==> config.mk <==
export PLATFORM = asap7
export DESIGN_NAME = host_mem_wr_arb
export DESIGN_NICKNAME = d
export VERILOG_FILES = /design/src/rtl/host_arb_pkg.sv /design/src/rtl/rr_arbiter.sv /design/src/rtl/host_mem_wr_arb.sv
export SDC_FILE = /design/constraint.sdc
export NUM_CORES = 1
export LEC_CHECK = 0
export BUFFER_PORTS_ARGS = -buffer_cell BUFx2_ASAP7_75t_R
export CORE_ASPECT_RATIO = 0.5
export CORE_UTILIZATION = 30
export CORNER = BC
export CTS_BUF_LIST = BUFx8_ASAP7_75t_R
export CTS_CLUSTER_SIZE = 40
export DETAILED_ROUTE_END_ITERATION = 7
export GPL_TIMING_DRIVEN = 0
export PLACE_DENSITY_LB_ADDON = 0.3
export SLEW_MARGIN = 20
export SYNTH_ARGS = -nofsm -noshare
export SYNTH_HDL_FRONTEND = slang
export SYNTH_SLANG_ARGS = --single-unit
==> constraint.sdc <==
# times in ps, capacitances in fF
create_clock -name clk -period 540 [get_ports clk]
set_input_delay 81 -clock clk [delete_from_list [all_inputs] [get_ports clk]]
set_output_delay 81 -clock clk [all_outputs]
set_load 10 [all_outputs]
==> src/rtl/host_arb_pkg.sv <==
// Shared types and constants for the host-memory write arbiter: FSM states,
// burst limit and the default MSI-X message.
package host_arb_pkg;

  typedef enum logic [1:0] {
    ST_IDLE = 2'd0,
    ST_DATA = 2'd1,
    ST_MSIX = 2'd2
  } arb_state_t;

  localparam int          MAX_BURST     = 16;
  localparam logic [63:0] MSIX_ADDR_DEF = 64'h0000_0000_0000_0001;
  localparam logic [31:0] MSIX_DATA_DEF = 32'h1234_5678;

  function automatic logic [4:0] clamp_len(input logic [4:0] len);
    return (len > 5'(MAX_BURST)) ? 5'(MAX_BURST) : len;
  endfunction

endpackage

==> src/rtl/rr_arbiter.sv <==
// Round-robin selector: first set request found searching upward from i_ptr,
// wrapping at NUM_REQ.
module rr_arbiter #(
  parameter int NUM_REQ = 4,
  parameter int PTR_W   = 2
) (
  input  logic [NUM_REQ-1:0] i_req,
  input  logic [PTR_W-1:0]   i_ptr,
  output logic [NUM_REQ-1:0] o_gnt,
  output logic               o_found
);

  logic [PTR_W-1:0] w_idx;

  // Rotating priority search starting at the pointer.
  always_comb begin
    o_gnt   = '0;
    o_found = 1'b0;
    w_idx   = '0;
    for (int i = 0; i < NUM_REQ; i++) begin
      w_idx = PTR_W'((int'(i_ptr) + i) % NUM_REQ);
      if (!o_found && i_req[w_idx]) begin
        o_gnt[w_idx] = 1'b1;
        o_found      = 1'b1;
      end else begin
        o_found = o_found;
      end
    end
  end

endmodule

==> src/rtl/host_mem_wr_arb.sv <==
// Arbitrates DW write bursts from NUM_REQ requesters onto one host-memory write
// port, optionally following a burst with an MSI-X message write.
module host_mem_wr_arb
  import host_arb_pkg::*;
#(
  parameter int          NUM_REQ   = 4,
  parameter logic [63:0] MSIX_ADDR = MSIX_ADDR_DEF,
  parameter logic [31:0] MSIX_DATA = MSIX_DATA_DEF
) (
  input  logic                  clk,
  input  logic                  rst,
  input  logic [NUM_REQ-1:0]    req_valid,
  input  logic [NUM_REQ*64-1:0] req_addr,
  input  logic [NUM_REQ*5-1:0]  req_len,
  input  logic [NUM_REQ-1:0]    req_intr,
  output logic [NUM_REQ-1:0]    req_grant,
  input  logic [NUM_REQ-1:0]    req_data_valid,
  input  logic [NUM_REQ*32-1:0] req_data,
  output logic [NUM_REQ-1:0]    req_data_ready,
  output logic                  mem_wr_valid,
  output logic [63:0]           mem_wr_addr,
  output logic [31:0]           mem_wr_data,
  input  logic                  mem_wr_ready,
  output logic                  msix_sent,
  output logic                  busy
);

  localparam int PTR_W = (NUM_REQ > 1) ? $clog2(NUM_REQ) : 1;

  arb_state_t         r_state, w_state_nxt;
  logic [PTR_W-1:0]   r_rr_ptr, r_owner, w_gnt_idx, w_ptr_nxt;
  logic [63:0]        r_addr, w_sel_addr;
  logic [4:0]         r_rem, w_sel_len;
  logic               r_intr, w_sel_intr;
  logic [NUM_REQ-1:0] w_arb_gnt;
  logic               w_arb_found, w_own_dv, w_take, w_beat;
  logic [31:0]        w_own_data;

  rr_arbiter #(.NUM_REQ(NUM_REQ), .PTR_W(PTR_W)) u_rr (
    .i_req   (req_valid),
    .i_ptr   (r_rr_ptr),
    .o_gnt   (w_arb_gnt),
    .o_found (w_arb_found)
  );

  // AND-OR select of the granted request's fields and the owner's data lane.
  always_comb begin
    w_gnt_idx  = '0;
    w_sel_addr = '0;
    w_sel_len  = '0;
    w_sel_intr = 1'b0;
    w_own_data = '0;
    w_own_dv   = req_data_valid[r_owner];
    for (int i = 0; i < NUM_REQ; i++) begin
      if (w_arb_gnt[i]) begin
        w_gnt_idx  = PTR_W'(i);
        w_sel_addr = req_addr[i*64 +: 64];
        w_sel_len  = clamp_len(req_len[i*5 +: 5]);
        w_sel_intr = req_intr[i];
      end else begin
        w_gnt_idx = w_gnt_idx;
      end
      if (r_owner == PTR_W'(i)) begin
        w_own_data = req_data[i*32 +: 32];
      end else begin
        w_own_data = w_own_data;
      end
    end
    w_ptr_nxt = (w_gnt_idx == PTR_W'(NUM_REQ - 1)) ? '0 : w_gnt_idx + PTR_W'(1);
  end

  // Next state and output muxing; reset forces every output low at once.
  always_comb begin
    w_state_nxt    = r_state;
    req_grant      = '0;
    req_data_ready = '0;
    mem_wr_valid   = 1'b0;
    mem_wr_addr    = '0;
    mem_wr_data    = '0;
    msix_sent      = 1'b0;
    busy           = 1'b0;
    w_take         = 1'b0;
    w_beat         = 1'b0;
    if (rst) begin
      w_state_nxt = ST_IDLE;
    end else begin
      busy = (r_state != ST_IDLE);
      case (r_state)
        ST_IDLE: begin
          if (w_arb_found) begin
            w_take    = 1'b1;
            req_grant = w_arb_gnt;
            if (w_sel_len != 5'd0)  w_state_nxt = ST_DATA;
            else if (w_sel_intr)    w_state_nxt = ST_MSIX;
            else                    w_state_nxt = ST_IDLE;
          end else begin
            w_state_nxt = ST_IDLE;
          end
        end
        ST_DATA: begin
          mem_wr_valid            = w_own_dv;
          mem_wr_addr             = r_addr;
          mem_wr_data             = w_own_data;
          req_data_ready[r_owner] = mem_wr_ready;
          w_beat                  = w_own_dv & mem_wr_ready;
          if (w_beat && (r_rem == 5'd1)) w_state_nxt = r_intr ? ST_MSIX : ST_IDLE;
          else                           w_state_nxt = ST_DATA;
        end
        ST_MSIX: begin
          mem_wr_valid = 1'b1;
          mem_wr_addr  = MSIX_ADDR;
          mem_wr_data  = MSIX_DATA;
          msix_sent    = mem_wr_ready;
          w_state_nxt  = mem_wr_ready ? ST_IDLE : ST_MSIX;
        end
        default: w_state_nxt = ST_IDLE;
      endcase
    end
  end

  // State, round-robin pointer and burst context registers.
  always_ff @(posedge clk) begin
    if (rst) begin
      r_state  <= ST_IDLE;
      r_rr_ptr <= '0;
      r_owner  <= '0;
      r_addr   <= '0;
      r_rem    <= '0;
      r_intr   <= 1'b0;
    end else begin
      r_state <= w_state_nxt;
      if (w_take) begin
        r_rr_ptr <= w_ptr_nxt;
        r_owner  <= w_gnt_idx;
        r_addr   <= w_sel_addr;
        r_rem    <= w_sel_len;
        r_intr   <= w_sel_intr;
      end else if (w_beat) begin
        r_addr <= r_addr + 64'd4;
        r_rem  <= r_rem - 5'd1;
      end
    end
  end

endmodule

==> results.sh, run 1 <==
export IMPL_p_per_area_nw_per_um2=12100
export IMPL_critical_path_required_ps=459
export IMPL_fin_crit_sh_pct=67.1
export IMPL_drive_gt1_share_pct=61.3
export IMPL_nFillCells=1899
export IMPL_dominantRegCellSynth="DFFHQNx1"
export IMPL_ys_warn_count=1
export IMPL_cts_resized_gates=0
export IMPL_die_y_um=15.6
export IMPL_die_w_um=29.1
export IMPL_fin_cells=1583
export IMPL_netlist_area_um2=110
export IMPL_wirelength_mm=5.15
export IMPL_layout_setup_ws_ps=178
export IMPL_synth_cell_types=29
export IMPL_vias=13258
export IMPL_synthArstFlopShare_pct=0
export IMPL_place_hpwl_mm=4.29
export IMPL_drv_cap=0
export IMPL_start_kind="flip-flop"
export IMPL_clk_pin_slew_ps=13
export IMPL_finalCriticalPeriod_ps=362
export IMPL_n_antenna_cell=0
export IMPL_reg2reg_from="r_addr[2]"
export IMPL_yosys_top_cells_area="DFFHQNx1, AO221x1, AO21x1, OA211x2, BUFx2"
export IMPL_die_area_um2=453
export IMPL_wl_m3_mm=2.22
export IMPL_end_kind="output port"
export IMPL_r2r_slack_ps=222
export IMPL_rsz0062_at_grt="false"
export IMPL_status="completed"
export IMPL_clock_sinks=76
export IMPL_ioPinCount=526
export IMPL_root_buffer="BUFx8"
export IMPL_grt_max_degree=14
export IMPL_cts_buffers=9
export IMPL_min_to="r_intr"
export IMPL_rows=49
export IMPL_htree_levels=3
export IMPL_finalSetupViolCount=0
export IMPL_drtIter0Drc=479
export IMPL_worstHoldStart="r_intr"
export IMPL_yosysSeqAreaShare_pct=20.1
export IMPL_worst_path_max_fanout=10
export IMPL_grt_pass1_wl_mm=7.30
export IMPL_core_area_um2=358
export IMPL_yosys_area_top_type="DFFHQNx1"
export IMPL_holdPathStages=1
export IMPL_m2_length_mm=1.70
export IMPL_regArea_um2=22.2
export IMPL_holdCritPathClass="flip-flop to flip-flop"
export IMPL_fmax_mhz=2760
export IMPL_critPathArrivalTime_ps=281
export IMPL_syn_inst=922
export IMPL_worstMarginPinSlew_ps=66.8
export IMPL_yosysMostFrequentCell="AO21x1"
export IMPL_post_route_util_pct=43.1
export IMPL_crit_type="flip-flop to output port"
export IMPL_synth_seq_cells=76
export IMPL_synth_top_area_share_pct=20.1
export IMPL_slew_headroom_pct=79.1
export IMPL_grt_pass1_vias=12506
export IMPL_finalPower_mw=1.87
export IMPL_finalHoldViolations=0
export IMPL_worstSkewPairLatency_ps=42
export IMPL_initial_core_util_pct=30.8
export IMPL_rr_worst_depth=8
export IMPL_cts_setup_buffers=0
export IMPL_area_growth_pct=39.9
export IMPL_wl_m4_um=655
export IMPL_nets=1874
export IMPL_vias_per_cell=8.38
export IMPL_avgSynthCellArea_um2=0.120
export IMPL_port_buffers=522
export IMPL_ir_drop_mv=3.00
export IMPL_synth_net_count=1341
export IMPL_hold_buffers=0
export IMPL_p_leak_nw=92.6
export IMPL_finalMaxSlewViolations=0
export IMPL_place_gp_congestion=0.729
export IMPL_wl_per_cell_um=3.25
export IMPL_synthTopCellsByCount="AO21x1, BUFx2, AO221x1"
export IMPL_cts_tree="built"
export IMPL_skew_ps=3.71
export IMPL_clk_path_buf_depth=2
export IMPL_grt_use_total_pct=13.0
export IMPL_placed_cells=1567
export IMPL_rr_endpoint="r_addr[51]"
export IMPL_dpl_worst_slack_ps=186
export IMPL_multi_input_area_um2=80.3
export IMPL_grt_overflow=0
export IMPL_fin_tns_setup_ps=0
export IMPL_final_antenna_net_count=0
export IMPL_drcViolationCount=0
export IMPL_drt_pass1_iter_count=5
[worst max-delay path by stage]
stage | slack (ps) | endpoint | cells past startpoint | start
after global routing | 171 | req_grant[2] | 8 | r_rr_ptr[1]
after CTS | 179 | req_grant[2] | 8 | r_rr_ptr[1]
after global placement | 189 | req_grant[2] | 8 | req_valid[0]
after floorplan | 225 | req_grant[2] | 7 | req_valid[0]
after detailed placement | 186 | req_grant[1] | 8 | req_valid[0]
final | 178 | req_grant[2] | 8 | r_rr_ptr[1]
[layout make-up]
| type | instances | area share, % |
|---|---|---|
| multi-input combinational | 729 | 52.0 |
| timing repair buffer | 522 | 24.6 |
| sequential | 76 | 14.4 |
| buffer | 93 | 4.44 |
| tap | 123 | 2.32 |
| clock buffer | 10 | 1.13 |
| inverter | 24 | 0.680 |
| clock inverter | 6 | 0.434 |
[logic make-up (layout without fill, tap and decap cells)]
kind of cell | Yosys count | count (layout) | synth area share, %
AOI/OAI and AO/OA | 366 | 366 | 39.9
and+or+nand+nor | 319 | 319 | 26.5
buffers and inverters | 117 | 655 | 7.16
DFF | 76 | 76 | 20.1
xor gates and xnor gates | 44 | 44 | 6.40
[worst max-delay path: stages, from the launching register on]
cell      delay, ps
DFFHQNx1         36
BUFx2            21
INVx1            20
AO21x1           21
OA211x2          34
BUFx2            29
BUFx2            30
AND2x2           21
BUFx2            25
[placed cells by master, fill, tap and decap left out, types with 2 or more instances in the layout]
| master | instances |
|---|---|
| AND3x1 | 21 |
| AO22x1 | 8 |
| XNOR2x2 | 8 |
| NAND2x1 | 19 |
| OR2x2 | 17 |
| XOR2x2 | 36 |
| NOR3x1 | 3 |
| DFFHQNx1 | 76 |
| OR5x1 | 11 |
| OR4x1 | 41 |
| AND2x2 | 62 |
| AND4x1 | 7 |
| AOI211x1 | 2 |
| OR3x1 | 62 |
| OAI21x1 | 11 |
| AO222x2 | 30 |
| INVx4 | 2 |
| AO32x1 | 11 |
| AO21x1 | 93 |
| OA211x2 | 62 |
| OA21x2 | 49 |
| BUFx8 | 10 |
| AOI21x1 | 9 |
| NOR2x1 | 75 |
| INVx1 | 25 |
| BUFx2 | 614 |
| AO221x1 | 89 |
[per-stage QoR]
step	area [µm²]	hold WS, ps
finish	154	35.1
global route	154	36.3
CTS	154	35.7
detailed placement	152	35.4
global placement	152	35.2
floorplan	110	33.5
[metal layers]
metal / global-route usage (%) / vias to the layer above / part of all wire (%)
M1: - / 4665 / -
M2: 27.2 / 6757 / 33
M3: 24.4 / 1336 / 43
M4: 4.17 / 500 / 13
M5: 7.89 / 0 / 11
M6: 0 / 0 / 0
M7: 0 / - / 0
[where the power goes]
group,internal (mW),switching [mW]
Combinational,0.576,0.645
Sequential,0.357,0.116
Clock,0.0895,0.0862
Total,1.02,0.846
[state kept, by name, summed over array words and instances, names as in the netlist]
| register | cells |
|---|---|
| r_intr | 1 |
| r_state | 2 |
| r_owner | 2 |
| r_rr_ptr | 2 |
| r_rem | 5 |
| r_addr | 64 |
(Power assumes the default switching activity.)
==> run 2: changes to the inputs <==
Settings changed: ABC_AREA set to 1.
Clock period 540 ps to 329 ps, I/O delays scaled along.
==> run 2 against run 1 <==
Compared with the run above:
- the flow now finishes with violations (negative setup slack)
- cell count is 24% higher
- critical path depth is 3 higher
- area after synthesis is 27% higher
- final area is 23% higher
- clock power is 75% higher
- hold slack worse by 13 ps
- utilization is 2.0 points lower
- clock skew is 0.15 ps lower
- register-to-register slack worse by 210 ps
- flip-flop and latch count stayed put
==> results.sh, run 2 <==
export IMPL_status="finished, violations left"
export IMPL_violations="negative setup slack"
export IMPL_worstMarginPinSlew_ps=82.0
export IMPL_core_area_um2=460
export IMPL_p_sw_mw=2.49
export IMPL_max_stage_delay_ps=51
export IMPL_crit_chain="BUFx6f -> INVx2 -> AOI21x1 -> NOR2x2 -> BUFx6f -> NAND3x2 -> OA21x2 -> NAND2x2 -> BUFx12f -> NOR2x2 -> BUFx6f"
export IMPL_drive_gt1_share_pct=49.6
export IMPL_wirelength_mm=6.22
export IMPL_synth_net_count=1671
export IMPL_drt_pass1_iter_count=4
export IMPL_critPathArrivalTime_ps=288
export IMPL_drv_cap=0
export IMPL_drcViolationCount=0
export IMPL_synth_fa_ha_area_share_pct=0
export IMPL_clock_sinks=76
export IMPL_fin_tns_setup_ps=-21.7
export IMPL_port_buffers=524
export IMPL_end_kind="output port"
export IMPL_finalCriticalPeriod_ps=338
export IMPL_p_int_mw=2.33
export IMPL_synth_comb_area_leader="compound AO/OA/AOI/OAI gates"
export IMPL_finalHoldWorstSlack_ps=22.5
export IMPL_syn_inst=1252
export IMPL_ioPinCount=526
export IMPL_synth_top_area_share_pct=15.9
export IMPL_ys_warn_count=1
export IMPL_worst_path_max_fanout=14
export IMPL_fmax_mhz=2960
export IMPL_htree_levels=3
export IMPL_initial_core_util_pct=30.3
export IMPL_synth_cell_types=42
export IMPL_yosysSeqAreaShare_pct=15.9
export IMPL_synth_compound_area_share_pct=38.9
export IMPL_n_antenna_cell=0
export IMPL_p_per_area_nw_per_um2=25500
export IMPL_final_antenna_net_count=0
export IMPL_dominantRegCellSynth="DFFHQNx1"
export IMPL_die_area_um2=561
export IMPL_finalSetupViolCount=4
export IMPL_place_hpwl_mm=5.15
export IMPL_placed_cell_area_um2=182
export IMPL_crit_buf_inv=5
export IMPL_regMostFlops="r_addr"
export IMPL_p_comb_share_pct=79.2
export IMPL_post_route_util_pct=41.1
export IMPL_final_cell_mix="BUFx2, AND3x1, INVx1"
export IMPL_dpl_worst_slack_ps=-47.3
export IMPL_synthTopCellsByCount="AND3x1, INVx1, AO22x1"
export IMPL_ir_drop_mv=7.31
export IMPL_rows=56
export IMPL_pwr_share_seq_pct=14.4
export IMPL_grt_max_degree=15
export IMPL_fin_crit_sh_pct=103
export IMPL_grt_use_total_pct=12.8
export IMPL_synth_seq_cells=76
export IMPL_netlist_area_um2=140
export IMPL_fin_area_um2=189
export IMPL_cts_buffers=9
export IMPL_finalMaxSlewViolations=0
export IMPL_vias=15452
export IMPL_grt_pass1_vias=14579
export IMPL_nFillCells=2559
export IMPL_die_w_um=32.5
export IMPL_reg_top3="r_addr x64, r_rem x5"
export IMPL_yosys_top_cells_area="DFFHQNx1, AO22x1, AND3x1, OA21x2, NOR2x1"
export IMPL_area_growth_pct=35.6
export IMPL_place_gp_congestion=0.646
export IMPL_final_common_cell="BUFx2"
export IMPL_power_share_clock_pct=6.4
export IMPL_holdCritPathClass="input port to flip-flop"
export IMPL_skew_ps=3.56
export IMPL_crit_top_cell="BUFx6f"
export IMPL_die_y_um=17.3
export IMPL_largest_register_ffs=64
export IMPL_finalHoldViolations=0
export IMPL_slew_headroom_pct=74.4
export IMPL_cts_tree="built"
export IMPL_clk_pin_slew_ps=14
export IMPL_vias_per_cell=7.85
export IMPL_wl_per_cell_um=3.16
export IMPL_clk_path_buf_depth=2
export IMPL_switching_share_pct=51.6
export IMPL_critical_path_required_ps=280
export IMPL_synth_simple_gate_area_share_pct=31.8
export IMPL_crit_type="flip-flop to output port"
export IMPL_yosys_area_top_type="DFFHQNx1"
export IMPL_cp_slowest_cell="DFFHQNx2"
export IMPL_grt_pass1_wl_mm=8.68
export IMPL_yosysMostFrequentCell="AND3x1"
export IMPL_cpLargestDelayFamily="buffers and inverters"
export IMPL_start_kind="flip-flop"
export IMPL_synthArstFlopShare_pct=0
export IMPL_worstSkewPairLatency_ps=43
export IMPL_layout_setup_ws_ps=-8.80
export IMPL_avgSynthCellArea_um2=0.112
export IMPL_root_buffer="BUFx8"
export IMPL_nets=2241
export IMPL_grt_overflow=0
export IMPL_p_leak_nw=117
export IMPL_rsz0062_at_grt="true"
export IMPL_drtIter0Drc=365
export IMPL_synthXorXnorAreaFrac_pct=3.91
## run 2: cell count changes in the layout (fill, tap and decap cells not counted), moves of 41 or more
cell     delta
AND3x1    +105
AO221x1    -65
AO22x1    +103
AOI21x1    +55
BUFx3      +46
INVx1      +90
NAND2x1    +72
OA211x2    -41
OR3x1      -61
## run 2: final timing paths
kind,startpoint,end,slack (ps),depth (start not counted)
setup reg to reg,r_rr_ptr[1],r_addr[6],8,15
setup / recovery,r_rr_ptr[1],req_grant[1],-9,11
hold reg to reg,r_addr[57],r_addr[57],46,2
hold / removal,req_addr[217],r_addr[25],22,3
## run 2: power groups by stage
stage / Combinational, mW / Sequential (mW) / Clock [mW]
3_3_place_gp: 3.55 / 0.706 / 0
2_1_floorplan: 2.86 / 0.689 / 0
6_report: 3.82 / 0.696 / 0.308
3_5_place_dp: 3.56 / 0.705 / 0
4_1_cts: 3.79 / 0.695 / 0.307
5_1_grt: 3.94 / 0.703 / 0.318
## run 2: area by class of cell
| cell class | count | area, µm² | area share, % |
|---|---|---|---|
| flip-flops and latches | 76 | 22.2 | 11.7 |
| clock inverters | 4 | 0.262 | 0.139 |
| well taps | 141 | 4.11 | 2.17 |
| repair buffers | 567 | 43.0 | 22.7 |
| multi-input cells | 962 | 105 | 55.4 |
| clock buffers | 12 | 2.10 | 1.11 |
| plain buffers | 82 | 6.94 | 3.67 |
| inverters | 124 | 5.73 | 3.03 |
## run 2: what timing repair did
action,4_1_cts,5_1_grt
gates cloned,1,0
endpoints found under the hold margin,0,0
resized for setup,49,7
setup endpoints to repair,4,35
hold buffers,0,0
pin swaps,20,11
setup buffers,35,7
## run 2: worst register-to-register path, delay by kind of cell (launching register included)
| family | cells | stage delay (ps) |
|---|---|---|
| buf+inv | 5 | 118 |
| simple gates | 7 | 97 |
| compound gates | 3 | 41 |
| flops | 1 | 51 |
## run 2: per-layer routing
layer  wire [µm]  part of all wire, %  vias up  global-route usage [%]
M7             0                    0        -                       0
M5           705                   11       12                    7.93
M1             -                    -     5607                       -
M4           644                   10      573                    4.12
M6             6                0.096        6                       0
M2          2250                   36     7959                    27.9
M3          2610                   42     1295                    23.2
## run 2: through the flow
step / power, mW / std cells
2_1_floorplan: 3.55 / 1252
3_3_place_gp: 4.26 / 1917
3_5_place_dp: 4.26 / 1917
4_1_cts: 4.79 / 1964
5_1_grt: 4.96 / 1968
6_report: 4.82 / 1968
## run 2: kinds of logic after synthesis
group	count (synthesis)
DFF	76
AOI/OAI and AO/OA	467
buffers and inverters	214
and+or+nand+nor	461
xor gates and xnor gates	34
==> run 3: changes to the inputs <==
Settings changed: ABC_AREA 1 to unset.
==> run 3 against run 2 <==
Compared with the run above:
- the run now ends clean
- maximum frequency is 4.0% higher
- non-clock buffer count is 35 lower
- global-route usage is 0.16 points higher
- clock power is 6% lower
- total power is 36% lower
- register-to-register slack better by 4 ps
- flip-flop and latch count stayed put
- first-iteration DRC count is 35% higher
- final area is 18% lower
- setup slack better by 13 ps
- cell count is 20% lower
- hold slack better by 5.4 ps
==> results.sh, run 3 (synthesis gave the netlist of run 1 again) <==
export IMPL_clock_sinks=76
export IMPL_place_hpwl_mm=4.29
export IMPL_holdPathStages=2
export IMPL_reg2reg_from="r_addr[2]"
export IMPL_rr_endpoint="r_addr[51]"
export IMPL_cts_buffers=9
export IMPL_htree_levels=3
export IMPL_die_w_um=29.1
export IMPL_ioPinCount=526
export IMPL_worst_path_max_fanout=10
export IMPL_p_leak_nw=92.6
export IMPL_ir_drop_mv=4.91
export IMPL_cts_tree="built"
export IMPL_clk_pin_slew_ps=13
export IMPL_wl_m4_um=653
export IMPL_grt_use_total_pct=12.9
export IMPL_regMostFlops="r_addr"
export IMPL_drt_pass1_iter_count=4
export IMPL_power_share_clock_pct=9.5
export IMPL_finalPower_mw=3.07
export IMPL_final_common_cell="BUFx2"
export IMPL_final_antenna_net_count=0
export IMPL_port_buffers=522
export IMPL_holdCritPathClass="input port to flip-flop"
export IMPL_r2r_slack_ps=12
export IMPL_root_buffer="BUFx8"
export IMPL_placed_cells=1567
export IMPL_die_y_um=15.6
export IMPL_n_antenna_cell=0
export IMPL_switching_share_pct=45.3
export IMPL_drtIter0Drc=491
export IMPL_rows=49
export IMPL_max_stage_delay_ps=34
export IMPL_reg_top3="r_addr x64, r_rem x5"
export IMPL_p_sw_mw=1.39
export IMPL_fmax_mhz=3080
export IMPL_slew_headroom_pct=78.9
export IMPL_clk_path_buf_depth=2
export IMPL_area_growth_pct=39.9
export IMPL_vias_per_cell=8.44
export IMPL_worstHoldStart="rst"
export IMPL_finalCriticalPeriod_ps=325
export IMPL_p_per_area_nw_per_um2=19900
export IMPL_drcViolationCount=0
export IMPL_rsz0062_at_grt="false"
export IMPL_p_int_mw=1.68
export IMPL_fin_cells=1582
export IMPL_m2_length_mm=1.70
export IMPL_critical_path_required_ps=280
export IMPL_cp_slowest_cell="DFFHQNx1"
export IMPL_initial_core_util_pct=30.8
export IMPL_fin_tns_setup_ps=0
export IMPL_crit_top_cell="BUFx2"
export IMPL_wirelength_mm=5.14
export IMPL_fin_area_um2=154
export IMPL_drive_gt1_share_pct=61.3
export IMPL_die_area_um2=453
export IMPL_finalHoldViolations=0
export IMPL_final_cell_mix="BUFx2, AO21x1, AO221x1"
export IMPL_finalSetupViolCount=0
export IMPL_post_route_util_pct=43.1
export IMPL_core_area_um2=358
export IMPL_worstSkewPairLatency_ps=43
export IMPL_place_gp_congestion=0.729
export IMPL_skew_ps=4.04
export IMPL_critPathArrivalTime_ps=276
export IMPL_drv_cap=0
export IMPL_nets=1873
export IMPL_start_kind="flip-flop"
export IMPL_grt_pass1_vias=12485
export IMPL_placed_cell_area_um2=152
export IMPL_crit_type="flip-flop to output port"
export IMPL_pwr_share_seq_pct=25.3
export IMPL_grt_max_degree=20
export IMPL_grt_overflow=0
export IMPL_wl_per_cell_um=3.25
export IMPL_crit_chain="BUFx2 -> INVx1 -> AOI21x1 -> OA21x2 -> BUFx2 -> BUFx2 -> AND2x2 -> BUFx2"
export IMPL_min_to="r_state[1]"
export IMPL_fin_crit_sh_pct=98.8
export IMPL_rr_worst_depth=8
export IMPL_grt_pass1_wl_mm=7.30
export IMPL_wl_m3_mm=2.21
export IMPL_largest_register_ffs=64
export IMPL_end_kind="output port"
export IMPL_p_comb_share_pct=65.3
export IMPL_hold_buffers=0
export IMPL_status="completed"
export IMPL_nFillCells=1897
export IMPL_finalMaxSlewViolations=0
export IMPL_worstMarginPinSlew_ps=67.5
export IMPL_vias=13353
==> run 3: changes by cell type in the layout (fill, tap and decap cells not counted), sizes merged, moves of 41 or more <==
cell / delta
AO221: +65
AO22: -103
OR3: +61
OA211: +41
NAND2: -84
AND3: -105
INV: -99
AOI21: -55
==> run 3: what timing repair did <==
item                       in CTS  in global routing
setup buffers                   0                  0
setup endpoints to repair       1                  0
gates resized for setup         0                  0
==> run 3: area by class of cell <==
type	instances	area, µm²	share of cell area [%]
Inverter	24	1.05	0.680
Buffer	92	6.78	4.39
Tap cell	123	3.59	2.32
Clock buffer	10	1.75	1.13
Clock inverter	6	0.671	0.435
Sequential cell	76	22.2	14.4
Timing Repair Buffer	522	38.1	24.7
Multi-Input combinational cell	729	80.3	52.0
==> run 3: worst max-delay path by stage <==
stage	from	slack, ps	endpoint	cells past startpoint
6_report	r_rr_ptr[1]	4	req_grant[1]	8
3_5_place_dp	r_addr[2]	13	r_addr[51]	8
5_1_grt	r_rr_ptr[1]	0.6	req_grant[1]	8
2_1_floorplan	r_addr[4]	32	r_addr[51]	8
4_1_cts	r_rr_ptr[1]	8	req_grant[1]	8
3_3_place_gp	r_addr[2]	13	r_addr[51]	8
==> run 3: worst max-delay path, delay by kind of cell, from the launching register on <==
kind,cells,cell delay [ps]
simple gates,1,21
buf+inv,5,129
compound gates,2,43
flops,1,34
==> run 3: per-layer routing <==
metal | global-route usage [%] | up-vias | share of wire, %
M1 | - | 4663 | -
M2 | 27.2 | 6821 | 33
M3 | 24.4 | 1362 | 43
M4 | 4.17 | 502 | 13
M5 | 7.85 | 5 | 11
M6 | 0 | 0 | 0
M7 | 0 | - | 0
==> run 3: metrics by stage <==
step / hold WS, ps / setup WS (ps)
2_1_floorplan: 33.5 / 31.8
3_3_place_gp: 35.2 / 13.1
3_5_place_dp: 35.4 / 12.9
4_1_cts: 25.7 / 7.73
5_1_grt: 27.5 / 0.607
6_report: 27.8 / 4.04
==> run 3: power by group through the flow <==
stage               clock (mW)  sequential, mW  combinational (mW)
floorplan                    0           0.754                1.58
global placement             0           0.783                1.98
detailed placement           0           0.783                1.99
CTS                      0.288           0.772                1.99
global route             0.298           0.784                2.06
finish                   0.291           0.775                2.00
